[src/rtl/branch_pht_if.sv]
// rtl/branch_pht_if.sv - lookup/update/flush bundle between fetch/execute and the pattern history table
interface branch_pht_if #(
    parameter int INDEX_BITS = 6,
    parameter int GHR_BITS   = 6,
    parameter int PC_WIDTH   = 32
);
    logic                  lookup_valid;
    logic [PC_WIDTH-1:0]   lookup_pc;
    logic                  pred_valid;
    logic                  pred_taken;
    logic [INDEX_BITS-1:0] pred_index;
    logic                  upd_valid;
    logic [INDEX_BITS-1:0] upd_index;
    logic                  upd_taken;
    logic                  flush;
    logic [GHR_BITS-1:0]   ghr;

    modport master (
        output lookup_valid, lookup_pc, upd_valid, upd_index, upd_taken, flush,
        input  pred_valid, pred_taken, pred_index, ghr
    );

    modport slave (
        input  lookup_valid, lookup_pc, upd_valid, upd_index, upd_taken, flush,
        output pred_valid, pred_taken, pred_index, ghr
    );
endinterface

[src/rtl/branch_pht.sv]
// rtl/branch_pht.sv - 2-bit counter branch direction table, bimodal or gshare (GSHARE_EN)
module branch_pht #(
    parameter int INDEX_BITS = 6,
    parameter int GHR_BITS   = 6,
    parameter int PC_WIDTH   = 32
) (
    input  logic         clk,
    input  logic         reset,
    branch_pht_if.slave  bus
);
    localparam int ENTRIES = 1 << INDEX_BITS;

    logic [1:0]            ctr [ENTRIES];
    logic [INDEX_BITS-1:0] lookup_index;
    logic [1:0]            upd_cur;
    logic [1:0]            upd_next;
    logic                  pred_valid_q;
    logic                  pred_taken_q;
    logic [INDEX_BITS-1:0] pred_index_q;

`ifdef GSHARE_EN
    logic [GHR_BITS-1:0] ghr_q;

    always_ff @(posedge clk or negedge reset) begin
        if (!reset) begin
            ghr_q <= '0;
        end else if (bus.upd_valid) begin
            ghr_q <= GHR_BITS'({ghr_q, bus.upd_taken});
        end
    end

    assign lookup_index = bus.lookup_pc[INDEX_BITS+1:2] ^ INDEX_BITS'(ghr_q);
    assign bus.ghr      = ghr_q;
`else
    assign lookup_index = bus.lookup_pc[INDEX_BITS+1:2];
    assign bus.ghr      = '0;
`endif

    always_comb begin
        upd_cur  = ctr[bus.upd_index];
        upd_next = upd_cur;
        if (bus.upd_taken) begin
            if (upd_cur != 2'b11) upd_next = upd_cur + 2'b01;
        end else begin
            if (upd_cur != 2'b00) upd_next = upd_cur - 2'b01;
        end
    end

    always_ff @(posedge clk or negedge reset) begin
        if (!reset) begin
            for (int i = 0; i < ENTRIES; i++) begin
                ctr[i] <= 2'b01;
            end
        end else if (bus.upd_valid) begin
            ctr[bus.upd_index] <= upd_next;
        end
    end

    // Lookup reads the pre-edge table, so a same-cycle update is not bypassed.
    always_ff @(posedge clk or negedge reset) begin
        if (!reset) begin
            pred_valid_q <= 1'b0;
            pred_taken_q <= 1'b0;
            pred_index_q <= '0;
        end else begin
            pred_valid_q <= bus.lookup_valid & ~bus.flush;
            if (bus.lookup_valid && !bus.flush) begin
                pred_taken_q <= ctr[lookup_index][1];
                pred_index_q <= lookup_index;
            end
        end
    end

    assign bus.pred_valid = pred_valid_q;
    assign bus.pred_taken = pred_taken_q;
    assign bus.pred_index = pred_index_q;
endmodule

[src/flat_wrapper.sv]
// flat-port wrapper written by rule: the top's interface ports become plain ports
module branch_pht_flat 
#(
    parameter int INDEX_BITS = 6,
    parameter int GHR_BITS   = 6,
    parameter int PC_WIDTH   = 32
)
  (clk, reset, bus_lookup_valid, bus_lookup_pc, bus_upd_valid, bus_upd_index, bus_upd_taken, bus_flush, bus_pred_valid, bus_pred_taken, bus_pred_index, bus_ghr);
  branch_pht_if #(.INDEX_BITS(INDEX_BITS), .GHR_BITS(GHR_BITS), .PC_WIDTH(PC_WIDTH)) bus_i ();
  input  logic clk;
  input  logic reset;
  input wire logic [$bits(bus_i.lookup_valid)-1:0] bus_lookup_valid;
  input wire logic [$bits(bus_i.lookup_pc)-1:0] bus_lookup_pc;
  input wire logic [$bits(bus_i.upd_valid)-1:0] bus_upd_valid;
  input wire logic [$bits(bus_i.upd_index)-1:0] bus_upd_index;
  input wire logic [$bits(bus_i.upd_taken)-1:0] bus_upd_taken;
  input wire logic [$bits(bus_i.flush)-1:0] bus_flush;
  output wire logic [$bits(bus_i.pred_valid)-1:0] bus_pred_valid;
  output wire logic [$bits(bus_i.pred_taken)-1:0] bus_pred_taken;
  output wire logic [$bits(bus_i.pred_index)-1:0] bus_pred_index;
  output wire logic [$bits(bus_i.ghr)-1:0] bus_ghr;
  assign bus_i.lookup_valid = bus_lookup_valid;
  assign bus_i.lookup_pc = bus_lookup_pc;
  assign bus_i.upd_valid = bus_upd_valid;
  assign bus_i.upd_index = bus_upd_index;
  assign bus_i.upd_taken = bus_upd_taken;
  assign bus_i.flush = bus_flush;
  assign bus_pred_valid = bus_i.pred_valid;
  assign bus_pred_taken = bus_i.pred_taken;
  assign bus_pred_index = bus_i.pred_index;
  assign bus_ghr = bus_i.ghr;
  branch_pht #(.INDEX_BITS(INDEX_BITS), .GHR_BITS(GHR_BITS), .PC_WIDTH(PC_WIDTH)) u_core (.clk(clk), .reset(reset), .bus(bus_i));
endmodule
[config.mk]
export PLATFORM = ihp-sg13g2
export DESIGN_NAME = branch_pht_flat
export DESIGN_NICKNAME = d
export VERILOG_FILES = /design/src/rtl/branch_pht_if.sv /design/src/rtl/branch_pht.sv /design/src/flat_wrapper.sv
export SDC_FILE = /design/constraint.sdc
export NUM_CORES = 1
export LEC_CHECK = 0
export BUFFER_PORTS_ARGS = -buffer_cell sg13g2_buf_2
export CAP_MARGIN = 30
export CORE_MARGIN = 25
export CORE_UTILIZATION = 55
export CTS_CLUSTER_DIAMETER = 80
export CTS_CLUSTER_SIZE = 8
export DETAILED_ROUTE_END_ITERATION = 10
export PLACE_DENSITY = 0.81
export SYNTH_ARGS = -nofsm -noshare
export SYNTH_HDL_FRONTEND = slang
export SYNTH_SLANG_ARGS = --single-unit
export TNS_END_PERCENT = 100
[constraint.sdc]
create_clock -name clk -period 4.21 [get_ports clk]
set_clock_uncertainty 0.15 [all_clocks]
set_input_delay 0.421 -clock clk [delete_from_list [all_inputs] [get_ports clk]]
set_output_delay 0.421 -clock clk [all_outputs]
set_load 0.02 [all_outputs]
[ihp-sg13g2_excerpts/config.mk]
# Excerpt of ihp-sg13g2/config.mk
# The design's config.mk overrides what is set with ?=.
export DONT_USE_CELLS += \
sg13g2_lgcp_1 \
sg13g2_sighold \
sg13g2_slgcp_1 \
sg13g2_dfrbp_2
export CORE_MARGIN ?= 17.5
export PLACE_DENSITY ?= 0.65
export MIN_ROUTING_LAYER    ?= Metal2
export MAX_ROUTING_LAYER    ?= Metal5
[ihp-sg13g2_excerpts/tech.lef]
# Excerpt of ihp-sg13g2/lef/sg13g2_tech.lef
LAYER Metal2
  TYPE ROUTING ;
  DIRECTION VERTICAL ;
  PITCH 0.48 ;
  WIDTH 0.20 ;
END Metal2
LAYER Metal3
  TYPE ROUTING ;
  DIRECTION HORIZONTAL ;
  PITCH 0.42 ;
  WIDTH 0.20 ;
END Metal3
LAYER Metal4
  TYPE ROUTING ;
  DIRECTION VERTICAL ;
  PITCH 0.48 ;
  WIDTH 0.20 ;
END Metal4
LAYER Metal5
  TYPE ROUTING ;
  DIRECTION HORIZONTAL ;
  PITCH 0.42 ;
  WIDTH 0.20 ;
END Metal5
# Excerpt of ihp-sg13g2/lef/sg13g2_stdcell.lef
SITE CoreSite
  CLASS CORE ;
  SIZE 0.48 BY 3.78 ;
END CoreSite
[ihp-sg13g2_excerpts/setRC.tcl]
# Excerpt of ihp-sg13g2/setRC.tcl
# kohm/um and pF/um, for estimates until the routed wires are extracted.
set_layer_rc -layer Metal2 -resistance 2.53519E-03 -capacitance 1.69121E-04
set_layer_rc -layer Metal3 -resistance 1.54329E-03 -capacitance 1.82832E-04
set_layer_rc -layer Metal4 -resistance 6.31424E-04 -capacitance 1.66454E-04
set_layer_rc -layer Metal5 -resistance 6.84051E-04 -capacitance 8.57431E-05
set_wire_rc -signal -resistance 2.07259E-03 -capacitance 1.73072E-04
set_wire_rc -clock -resistance 2.48603E-03 -capacitance 1.44812E-04
[ihp-sg13g2_excerpts/cells.lib]
/* Parts of the Liberty data used for synthesis and timing (excerpt, values as in the source). It
   holds, for a selection of cell families, the type with the most instances after synthesis (run
   1). Some cells of the worst setup path after layout (run 1) are included. Some of that path's
   arcs have their delay table, with only the index points near the path's slews and loads. The
   other tables are samples, cut to their first index points. Other cells, attributes and tables are
   omitted. */
/* ihp-sg13g2/lib/sg13g2_stdcell_typ_1p20V_25C.lib */
library (sg13g2_stdcell_typ_1p20V_25C) {
  delay_model : table_lookup;
  capacitive_load_unit (1,pf);
  leakage_power_unit : "1pW";
  time_unit : "1ns";
  voltage_unit : "1V";
  nom_temperature : 25;
  nom_voltage : 1.2;
  operating_conditions (sg13g2_stdcell_typ_1p20V_25C) {
    process : 1;
    temperature : 25;
    voltage : 1.2;
  }
  lu_table_template (TIMING_DELAY_7x7ds1) {
    variable_1 : input_net_transition;
    variable_2 : total_output_net_capacitance;
  }
  power_lut_template (passive_POWER_7x1ds1) {
    variable_1 : input_transition_time;
  }
  cell (sg13g2_buf_1) {
    area : 7.2576;
    pin (X) {
      direction : "output";
      function : "A";
      timing () {
        related_pin : "A";
        timing_sense : positive_unate;
        timing_type : combinational;
        cell_fall (TIMING_DELAY_7x7ds1) {
          index_1 ("0.0186, 0.0966");
          index_2 ("0.001, 0.0234");
          values ( \
            "0.0526983, 0.107891", \
            "0.0854813, 0.142136" \
          );
        }
      }
    }
    pin (A) {
      direction : "input";
      capacitance : 0.00226339;
      rise_capacitance : 0.00229273;
      fall_capacitance : 0.00223405;
    }
  }
  cell (sg13g2_dfrbpq_1) {
    area : 48.9888;
    cell_leakage_power : 510.516;
    pin (Q) {
      direction : "output";
      function : "IQ";
    }
    pin (CLK) {
      direction : "input";
      capacitance : 0.00276968;
      rise_capacitance : 0.00296935;
      fall_capacitance : 0.00253673;
      internal_power () {
        rise_power (passive_POWER_7x1ds1) {
          index_1 ("0.0186, 0.0966");
          values ( \
            "0.0110468, 0.0106605" \
          );
        }
      }
    }
    pin (D) {
      direction : "input";
      capacitance : 0.00141962;
      rise_capacitance : 0.00140953;
      fall_capacitance : 0.00142972;
    }
    pin (RESET_B) {
      direction : "input";
      capacitance : 0.00508666;
      rise_capacitance : 0.00509659;
      fall_capacitance : 0.00507838;
    }
    ff (IQ,IQN) {
      clear : "RESET_B'";
      clocked_on : "CLK";
      next_state : "D";
    }
  }
  cell (sg13g2_nand4_1) {
    area : 10.8864;
    pin (Y) {
      direction : "output";
      function : "!(A*B*C*D)";
      timing () {
        related_pin : "A";
        timing_sense : negative_unate;
        timing_type : combinational;
        cell_fall (TIMING_DELAY_7x7ds1) {
          index_1 ("0.0966, 0.174");
          index_2 ("0.039, 0.0648");
          values ( \
            "0.392465, 0.595222", \
            "0.426483, 0.629321" \
          );
        }
      }
    }
    pin (A) {
      direction : "input";
      capacitance : 0.00287103;
      rise_capacitance : 0.00290247;
      fall_capacitance : 0.00283958;
    }
    pin (B) {
      direction : "input";
      capacitance : 0.00301034;
      rise_capacitance : 0.00310698;
      fall_capacitance : 0.00291369;
    }
    pin (C) {
      direction : "input";
      capacitance : 0.00302907;
      rise_capacitance : 0.00313842;
      fall_capacitance : 0.00291972;
    }
    pin (D) {
      direction : "input";
      capacitance : 0.00299934;
      rise_capacitance : 0.00312127;
      fall_capacitance : 0.00287742;
    }
  }
  cell (sg13g2_nor2_1) {
    area : 7.2576;
    cell_leakage_power : 82.9235;
    pin (Y) {
      direction : "output";
      function : "!(A+B)";
      timing () {
        related_pin : "B";
        timing_sense : negative_unate;
        timing_type : combinational;
        cell_fall (TIMING_DELAY_7x7ds1) {
          index_1 ("0.0186, 0.0966");
          index_2 ("0.001, 0.0234");
          values ( \
            "0.0219387, 0.0737406", \
            "0.0431965, 0.119781" \
          );
        }
      }
    }
    pin (A) {
      direction : "input";
      capacitance : 0.00304068;
      rise_capacitance : 0.00301218;
      fall_capacitance : 0.00306918;
    }
    pin (B) {
      direction : "input";
      capacitance : 0.00291906;
      rise_capacitance : 0.00299277;
      fall_capacitance : 0.00284534;
    }
  }
  cell (sg13g2_o21ai_1) {
    area : 9.072;
    cell_leakage_power : 126.64;
    pin (Y) {
      direction : "output";
      function : "!((A1+A2)*B1)";
      timing () {
        related_pin : "A2";
        timing_sense : negative_unate;
        timing_type : combinational;
        cell_fall (TIMING_DELAY_7x7ds1) {
          index_1 ("0.0186, 0.0966, 0.174");
          index_2 ("0.001, 0.0234, 0.039");
          values ( \
            "0.0393224, 0.133673, 0.19786", \
            "0.0625656, 0.168741, 0.233757", \
            "0.0752713, 0.197652, 0.26575" \
          );
        }
      }
    }
    pin (A1) {
      direction : "input";
      capacitance : 0.00337155;
      rise_capacitance : 0.00346418;
      fall_capacitance : 0.00327892;
    }
    pin (A2) {
      direction : "input";
      capacitance : 0.0033406;
      rise_capacitance : 0.00352754;
      fall_capacitance : 0.00315366;
    }
    pin (B1) {
      direction : "input";
      capacitance : 0.00320963;
      rise_capacitance : 0.00329962;
      fall_capacitance : 0.00311964;
    }
  }
}
# After elaboration in Yosys (flattened, before gate mapping)
# Cells that the tools add are included.
# word_totals
output_inout_bits	14
rom_bits	0
reg_bits	136
memories	0
mem_bits_rw	0
elab_cells	93
latchBits	0
# classes
n_addsub	2
reduce_logical	4
bitwise	4
div	0
eq_ne	1
magnitude_cmp	3
mul	0
n_shift	0
mux	12
# ops
cell	count
bitwise mux 128 bit	1
binary-select mux 2 bit (select 6 bit)	2
two-way mux 2 bit	8
greater-or-equal comparator 7 bit, second input constant	2
NOT 6 -> 7 bit	2
demux 2 bit (select 6 bit)	1
< comparator 7 x 1 -> 1 bit, second input constant	1
adder 2 x 1 -> 2 bit, second input constant	1
logical AND 1 bit	2
inequality test 2 bit, second input constant	1
nonzero test 2 bit	1
subtractor 2 x 1 -> 2 bit, second input constant	1
AND 1 bit	1
zero test 1 bit	1
NOT 1 bit	1

# Depth between registers and ports, before layout
# Gate-level depths: netlist (run 1).
# logic_depth
ltp_word	8
mapped_depth	13
mapped_depth_nobuf	7

# Worst setup path after synthesis (run 1)
# Ideal clock, no wire load.
# synth_timing
path_kind	input to register
start	input bus_upd_index[0]
end	register u_core.ctr[0] in the netlist's numbering
arrival_ns	1.632
required_ns	3.932
setup_ns	0.128
slack_ns	2.300
cell_stages	12
cell_sequence	buf_8 -> buf_16 -> mux2_1 -> mux4_1 -> a21o_1 -> a22oi_1 -> and4_1 -> buf_4 -> a21oi_2 -> buf_8 -> buf_8 -> o21ai_1
# synth_via
elab_chain_len	8
# synth_rtl
element	line_no	rtl
start: declaration	flat_wrapper.sv:15	input wire logic [$bits(bus_i.upd_index)-1:0] bus_upd_index;
NOT 6 -> 7 bit (implied by the code) *	branch_pht.sv:40, branch_pht.sv:55	
binary-select mux 2 bit (select 6 bit)	branch_pht.sv:40	upd_cur = ctr[bus.upd_index];
two-way mux 2 bit (implied by the code) (2 in a row)	branch_pht.sv:40	
subtractor 2 x 1 -> 2 bit, or another cell as far along	branch_pht.sv:45	if (upd_cur != 2'b00) upd_next = upd_cur - 2'b01;
two-way mux 2 bit (on tied branches)	branch_pht.sv:45, branch_pht.sv:43	
two-way mux 2 bit	branch_pht.sv:42	if (bus.upd_taken) begin
bitwise mux 128 bit *	branch_pht.sv:55	ctr[bus.upd_index] <= upd_next;
end signal: indexed assignment	branch_pht.sv:55	
end: declaration	branch_pht.sv:13	logic [1:0] ctr [ENTRIES];
# Every way passes the cells marked *; elsewhere a longest branch is shown, timed or not. The select of a mux whose other input is x is not followed.
# A chain may end at the register's enable or synchronous reset.

# Final worst setup path (run 1)
# layout_timing
start	input bus_upd_index[0]
end	register u_core.ctr[123] in the netlist's numbering
# Same word-level chain as after synthesis.

# Cells and area after synthesis (run 1), for the excerpt's cell types
# synth_cell_usage
cell	count	area_um2
o21ai_1	371	3365.7
dfrbpq_1	136	6662.5
nor2_1	88	638.7
buf_1	55	399.2
nand4_1	10	108.9
other types (28)	268	4279.8
total	928	15454.7

# Worst setup path after layout (run 1), arc by arc
# Loads are pin plus wire capacitance. Wire resistance can move a delay away from a plain table lookup.
# layout_path_start
path_kind	input to register
port_arrival_ns	0.4210
# layout_arcs
cell	pins	edge_in_out	wire_delay_in_ns	in_slew_ns	fanout	load_cap_pF	arc_delay_ns
buf_2	A -> X	rise -> rise	0.0001	0.0002	8	0.0553	0.1284
buf_1	A -> X	rise -> rise	0.0012	0.1190	8	0.0396	0.2002
buf_1	A -> X	rise -> rise	0.0008	0.1665	8	0.0957	0.3683
mux4_1	S0 -> X	rise -> rise	0.0027	0.3921	1	0.0052	0.2604
mux2_1	A0 -> X	rise -> rise	0.0001	0.0508	1	0.0098	0.1196
nor2_1	B -> Y	rise -> fall	0.0002	0.0562	2	0.0083	0.0530
nor4_1	B -> Y	fall -> rise	0.0000	0.0468	1	0.0041	0.1566
nand4_1	A -> Y	rise -> fall	0.0000	0.1321	8	0.0477	0.4759
buf_2	A -> X	fall -> fall	0.0002	0.5537	8	0.0495	0.2660
buf_2	A -> X	fall -> fall	0.0012	0.0947	6	0.0222	0.1254
buf_1	A -> X	fall -> fall	0.0001	0.0472	6	0.0233	0.1201
buf_1	A -> X	fall -> fall	0.0003	0.0788	5	0.0213	0.1289
buf_1	A -> X	fall -> fall	0.0002	0.0746	5	0.0201	0.1241
o21ai_1	A1 -> Y	fall -> rise	0.0002	0.0709	1	0.0043	0.1092
o21ai_1	A2 -> Y	rise -> fall	0.0000	0.0941	1	0.0029	0.0709
# layout_path_end
arrival_ns	3.1354
required_ns	4.3141
slack_ns	1.1787

==> flow_summary.ini, run 1 <==
[yosys]
synth.yosys.seq_area_share_pct = 43.1
ys.flop_type = sg13g2_dfrbpq_1
synth.distinct_cells = 33
synth_seq_cells = 136
yosys-top-cells-area = sg13g2_dfrbpq_1 43%, sg13g2_o21ai_1 22%, sg13g2_mux4_1 9.6%, sg13g2_nor2_1 4.1%, sg13g2_buf_8 3.2%
yosysTopAreaCell = sg13g2_dfrbpq_1
syn_area_per_cell_sq_um = 16.7
synth_cells = 928
synth_top_area_share_pct = 43.1
yosys_warnings = 1
post_synthesis_instance_area_sq_um = 15500
top_count_cell_post_synth = sg13g2_o21ai_1
synth_common_cells = 371 x sg13g2_o21ai_1, 136 x sg13g2_dfrbpq_1, 88 x sg13g2_nor2_1

[grt]
globalRouteOverflowTotal = 0
grt_max_degree = 17
use_metal4_pct = 0.395
globalRoutemetal3Util_pct = 14.2
grt_first_pass_wirelength_microns = 50900
global_route.peak_usage_layer = Metal2
grt.total_usage_pct = 9.14
via_count_of_the_first_global_routing_pass = 7315
grt.metal2_usage_pct = 22.9
initial_antenna_violation_count = 0

[finish]
stdcell_area_sq_um = 16900
fin_nets = 1092
area_growth_pct = 9.57
diodes = 0
multiInputGateArea_sq_um = 7310
layout-drive-gt1-share_pct = 8.16
final.fill_count = 1330
seq_area_sq_um = 6660

[min_path]
worst_hold_path.endpoint = u_core.bus.pred_index[3]
min_from = bus_lookup_pc[5]
hold_class = in -> reg
whs_path_depth = 2

[clock_network]
clk_pin_slew_worst_paths_ns = 0.02
cts_inserted_buffers = 49
post-cts-setup-buffer-count = 0
cts_tree = done
clock_latency_ns = 0.38
h-tree-depth = 5
clock_path_buffers = 3
clock_tree.root_cell = sg13g2_buf_8
clock-sinks = 136
holdBufCountCts = 0
cts.repair.resized = 0

[placement]
dpl_cell_area_sq_um = 15400
globalplace.congestion = 0.521
dp_hpwl_microns = 24300
port-buffer-count = 25

[route]
wire_per_inst_microns = 31.1
drt_drc_violations_left = 0
detail_route.wirelength.metal2_microns = 15800
first_pass_iters = 5
metal4_wl_microns = 2520
wl_metal3_microns = 14300
avgViaCountPerCell = 7.30
detailedRoute.firstIterationViolations = 595
ant_nets = 0
routed_wl_microns = 32700
vias = 7699

[floorplan]
num_tap_cells = 0
die-area_sq_um = 47400
placement_rows = 43
floorplan.initialDensity_pct = 56.9
core_area_sq_um = 27200
floorplan.io_pins = 58
die_span_in_x_microns = 218
floorplan.die.height_microns = 218

[timing]
fin_crit_ns = 3.03
maxClockFrequency_mhz = 330
timing.max_slew.rel_slack_pct = 77.9
drv_fanout = 1
timing.setup.tns_ns = 0
rsz0062_at_grt = no
timing_hold_violations_final = 0
worst_slew_pin_slew_ns = 0.554
setup-violations-final = 0
timing_max_transition_violations_final = 0
final_min_period_over_clock_period_pct = 72.0

[worst_setup_path]
path_class = in -> reg
r2r_end = u_core.ctr[123]
timing.rr.start = u_core.ctr[86]
path_depth_of_the_worst_reg2reg_path = 12
worst_setup_path_end_kind = register
worst-endpoint-required_ns = 4.31
worstSetupStartpointType = input port
path_max_fanout = 8
critPathLaunch = bus_upd_index[0]
arrival_ns = 3.14
worst-r2r-setup-slack_ns = 1.61

[pwr]
worst_ir_drop_vdd_v = 0.00706
power_leakage_uw = 0.758
power_per_cell_area_nw_per_um2 = 248

[flow_run]
max-cap-violations = 0

[status]
failing_checks = max-fanout violations
status = finished with violations
[registers in the layout, indices dropped and copies added (netlist names)]
signal	flops
u_core.ctr	128
u_core.bus.pred_index	6
u_core.bus.pred_taken	1
u_core.bus.pred_valid	1
[placed cells by master (no fill, tap or decap), types with 2 or more instances in the layout]
master	instances
sg13g2_buf_1	145
sg13g2_and3_1	2
sg13g2_nor2b_2	2
sg13g2_and4_1	2
sg13g2_nand2_1	32
sg13g2_buf_16	16
sg13g2_mux4_1	39
sg13g2_a21o_1	3
sg13g2_tielo	6
sg13g2_a22oi_1	9
sg13g2_nand2b_1	14
sg13g2_o21ai_1	371
sg13g2_nand4_1	10
sg13g2_buf_2	29
sg13g2_nand3b_1	4
sg13g2_nand3_1	17
sg13g2_nor2_1	88
sg13g2_inv_2	2
sg13g2_inv_1	16
sg13g2_nor2b_1	9
sg13g2_mux2_1	20
sg13g2_dfrbpq_1	136
sg13g2_a221oi_1	2
sg13g2_or2_1	2
sg13g2_buf_8	33
sg13g2_a21oi_2	2
sg13g2_a21oi_1	23
sg13g2_nor3_1	8
sg13g2_and2_1	9
[worst max-delay path by stage]
stage                       to  slack [ns]  cells after the start
3_3_place_gp   u_core.ctr[121]        0.89                     15
3_5_place_dp   u_core.ctr[121]        0.87                     15
6_report       u_core.ctr[123]        1.18                     15
4_1_cts        u_core.ctr[121]        1.25                     15
5_1_grt        u_core.ctr[121]        0.99                     15
2_1_floorplan    u_core.ctr[0]        2.30                     12
[per-layer routing]
layer   share of wire (%)  vias up
Metal5               0.38        -
Metal2                 48     3561
Metal4                7.7        7
Metal1                  -     3743
Metal3                 44      388
[critical path, stage by stage]
cell and delay, ns:
sg13g2_buf_2 0.13, sg13g2_buf_1 0.20, sg13g2_buf_1 0.37, sg13g2_mux4_1 0.26, sg13g2_mux2_1 0.12, sg13g2_nor2_1 0.05
sg13g2_nor4_1 0.16, sg13g2_nand4_1 0.48, sg13g2_buf_2 0.27, sg13g2_buf_2 0.13, sg13g2_buf_1 0.12, sg13g2_buf_1 0.13
sg13g2_buf_1 0.12, sg13g2_o21ai_1 0.11, sg13g2_o21ai_1 0.07
[cells by family (layout without fill, tap and decap cells)]
family                 count (synthesis)  after routing  synth area share, %
AND/OR/NAND/NOR                      202            202                 10.9
AO/OA/AOI/OAI                        410            410                 24.4
multiplexers                          59             59                 12.0
flip-flops                           136            136                 43.1
buffers and inverters                120            241                 9.57
other                                  1              6               0.0470
[where the power goes]
part / total, uW / internal [uW] / switching, uW
registers: 2110 / 2020 / 88.9
clock network: 1610 / 1130 / 483
logic: 469 / 191 / 277
[area by class of cell]
cell class,count,area share (%)
Multi-Input combinational cell,671,43.1
Sequential cell,136,39.3
Clock buffer,49,8.88
Timing Repair Buffer,174,7.77
Inverter,10,0.343
Clock inverter,8,0.257
Tie cell,6,0.257
[per-stage QoR]
| stage | hold WS, ns | utilization [%] | setup slack (ns) | power (uW) | std cells |
|---|---|---|---|---|---|
| 2_1_floorplan | 0.118 | - | 2.30 | 2470 | 933 |
| 3_3_place_gp | 0.122 | 56.7 | 0.891 | 2560 | 997 |
| 3_5_place_dp | 0.126 | 56.7 | 0.870 | 2580 | 997 |
| 4_1_cts | 0.0904 | 62.4 | 1.25 | 4190 | 1054 |
| 5_1_grt | 0.102 | 62.4 | 0.985 | 4320 | 1054 |
| 6_report | 0.125 | 62.4 | 1.18 | 4190 | 1054 |
Power figures use the tool's default switching activity.
==> run 2: changes to the inputs <==
--- a/config.mk
+++ b/config.mk
@@ -5,6 +5,7 @@
 export SDC_FILE = /design/constraint.sdc
 export NUM_CORES = 1
 export LEC_CHECK = 0
+export ABC_AREA = 1
 export BUFFER_PORTS_ARGS = -buffer_cell sg13g2_buf_2
 export CAP_MARGIN = 30
 export CORE_MARGIN = 25
@@ -12,7 +13,7 @@
 export CTS_CLUSTER_DIAMETER = 80
 export CTS_CLUSTER_SIZE = 8
 export DETAILED_ROUTE_END_ITERATION = 10
-export PLACE_DENSITY = 0.81
+export PLACE_DENSITY = 0.84
 export SYNTH_ARGS = -nofsm -noshare
 export SYNTH_HDL_FRONTEND = slang
 export SYNTH_SLANG_ARGS = --single-unit
==> constraint.sdc (replaced) <==
create_clock -name clk -period 2.65 [get_ports clk]
set_clock_uncertainty 0.15 [all_clocks]
set_input_delay 0.265 -clock clk [delete_from_list [all_inputs] [get_ports clk]]
set_output_delay 0.265 -clock clk [all_outputs]
set_load 0.02 [all_outputs]
==> run 2 against run 1 <==
  * The run still ends with max-fanout violations unresolved
  * First-iteration DRC count is 38% higher
  * Critical path depth grew 1
  * Worst setup slack lost 0.58 ns
  * Count of clock-buffer cells in the layout did not move
  * Register-to-register slack got worse by 0.67 ns
  * Sequential cell count is the same
  * Final area up 3.7%
  * Combinational power grew 48%
  * Largest cell class unchanged
==> flow_summary.ini, run 2 <==
[status]
failing_checks = max-fanout violations
status = finished with violations

[clock_network]
clock_latency_ns = 0.37
holdBufCountCts = 3
clock_tree.root_cell = sg13g2_buf_8
clock-sinks = 136
h-tree-depth = 5
clk_pin_slew_worst_paths_ns = 0.03
cts.repair.resized = 0
clock_path_buffers = 3
cts_tree = done
post-cts-setup-buffer-count = 0
cts_inserted_buffers = 49

[yosys]
yosysTopAreaCell = sg13g2_dfrbpq_1
post_synthesis_instance_area_sq_um = 16300
synth.distinct_cells = 29
yosys_warnings = 1
syn_area_per_cell_sq_um = 13.4
synth_cells = 1215
synth.yosys.seq_area_share_pct = 40.8
top_count_cell_post_synth = sg13g2_nand2_1
yosys-top-cells-area = sg13g2_dfrbpq_1 41%, sg13g2_nand2_1 13%, sg13g2_nand3_1 9.8%, sg13g2_nand2_2 6.0%, sg13g2_inv_1 5.2%
ys.flop_type = sg13g2_dfrbpq_1
synth_top_area_share_pct = 40.8
synth_common_cells = 296 x sg13g2_nand2_1, 177 x sg13g2_nand3_1, 156 x sg13g2_inv_1
synth_seq_cells = 136

[finish]
fin_nets = 1388
diodes = 0
final.fill_count = 1540
most-common-layout-cells = 296 x sg13g2_nand2_1, 177 x sg13g2_nand3_1, 164 x sg13g2_inv_1
multiInputGateArea_sq_um = 7260
mostFrequentLayoutCell = sg13g2_nand2_1
stdcell_count = 1350
flip_flop_count_of_the_largest_register_after_layout = 128
layout-drive-gt1-share_pct = 15.6
stdcell_area_sq_um = 17600
layout.core_utilization_pct = 60.3
area_growth_pct = 7.64
largest_register = u_core.ctr
seq_area_sq_um = 6660

[min_path]
whs_path_depth = 2
hold_class = in -> reg

[floorplan]
floorplan.io_pins = 58
num_tap_cells = 0
core_area_sq_um = 29100
die-area_sq_um = 49400
die_span_in_x_microns = 222
floorplan.initialDensity_pct = 56.0
floorplan.die.height_microns = 222
placement_rows = 45

[route]
wire_per_inst_microns = 26.5
first_pass_iters = 5
detailedRoute.firstIterationViolations = 823
drt_drc_violations_left = 0
avgViaCountPerCell = 6.20
routed_wl_microns = 35700
ant_nets = 0
vias = 8371

[grt]
globalRouteOverflowTotal = 0
grt.total_usage_pct = 9.86
grt_first_pass_wirelength_microns = 54600
via_count_of_the_first_global_routing_pass = 7848
grt_max_degree = 17
initial_antenna_violation_count = 0

[pwr]
worst_ir_drop_vdd_v = 0.00984
total_power_uw = 6520
power_per_cell_area_nw_per_um2 = 371
power_leakage_uw = 0.831

[timing]
worst_slew_pin_slew_ns = 0.417
timing_max_transition_violations_final = 0
timing_hold_violations_final = 0
setup-violations-final = 0
maxClockFrequency_mhz = 487
final_min_period_over_clock_period_pct = 77.5
drv_fanout = 1
timing.setup.tns_ns = 0
rsz0062_at_grt = no
fin_crit_ns = 2.05
timing.max_slew.rel_slack_pct = 83.4

[placement]
place.detailed.instances = 1290
dpl_cell_area_sq_um = 16000
dp_hpwl_microns = 25800
port-buffer-count = 25
globalplace.congestion = 0.544

[flow_run]
max-cap-violations = 0

[worst_setup_path]
path_depth_of_the_worst_reg2reg_path = 14
worst_setup_path_end_kind = register
worst-endpoint-required_ns = 2.75
arrival_ns = 2.16
path_class = in -> reg
worstSetupStartpointType = input port
path_max_fanout = 8
[run 2: cell types whose count changed after synthesis, moves of 19 or more]
cell,change
sg13g2_nor2_1,+25
sg13g2_mux4_1,-39
sg13g2_inv_1,+148
sg13g2_nand2b_1,+24
sg13g2_nand2_1,+264
sg13g2_mux2_1,-19
sg13g2_o21ai_1,-312
sg13g2_buf_1,-35
sg13g2_nand2_2,+90
sg13g2_nand3_1,+160
[run 2: metal layers]
metal / wire [microns] / part of all wire, % / global-route usage (%)
Metal3: 15500 / 43 / 15.2
Metal4: 3400 / 9.5 / 1.16
Metal2: 16500 / 46 / 23.9
Metal5: 289 / 0.81 / 0.165
[run 2: power breakdown]
part	internal [uW]	total (uW)	switching (uW)
sequential	3150	3260	115
clock	1800	2560	767
combinational	271	694	423
[run 2: path summary, 6_finish.rpt]
check | from | to | slack (ns)
setup / recovery | bus_upd_index[2] | u_core.ctr[46] | 0.60
hold / removal | bus_lookup_valid | u_core.bus.pred_valid | 0.02
setup reg to reg | u_core.ctr[48] | u_core.ctr[21] | 0.94
hold reg to reg | u_core.ctr[69] | u_core.ctr[69] | 0.14
max in group asynchronous | reset | u_core.ctr[121] | 1.61
min in group asynchronous | reset | u_core.ctr[74] | 0.12
[run 2: worst max-delay path, cell delays in order]
cell and delay (ns):
sg13g2_buf_2 0.14, sg13g2_nor2_2 0.27, sg13g2_nand2_2 0.30, sg13g2_o21ai_1 0.15, sg13g2_nor2_1 0.06, sg13g2_nand2_1 0.06
sg13g2_nand2_1 0.07, sg13g2_nand2_1 0.06, sg13g2_nor2_2 0.04, sg13g2_nand2_2 0.05, sg13g2_nand2_2 0.05, sg13g2_nand2_2 0.10
sg13g2_buf_4 0.17, sg13g2_buf_1 0.16, sg13g2_nand3_1 0.15, sg13g2_nand2_2 0.06
[run 2: cells by family (layout without fill, tap and decap cells)]
group / count (synthesis) / after routing / share of synthesized area (%)
multiplexers: 1 / 1 / 0.111
AND/OR/NAND/NOR: 754 / 754 / 39.0
AO/OA/AOI/OAI: 97 / 97 / 5.44
buffers and inverters: 226 / 356 / 14.6
flip-flops: 136 / 136 / 40.8
other: 1 / 6 / 0.0445
[run 2: metrics by stage]
stage / hold WS (ns) / worst slack, ns
2_1_floorplan: 0.119 / 1.02
3_3_place_gp: 0.131 / 0.334
3_5_place_dp: 0.133 / 0.295
4_1_cts: 0.00629 / 0.675
5_1_grt: 0.00959 / 0.507
6_report: 0.0168 / 0.597
[run 2: layout make-up]
| type | instances | area share, % |
|---|---|---|
| timing repair buffer | 136 | 6.44 |
| clock buffer | 49 | 8.56 |
| tie | 6 | 0.248 |
| multi-input combinational | 852 | 41.3 |
| inverter | 163 | 5.23 |
| clock inverter | 8 | 0.248 |
| sequential | 136 | 37.9 |
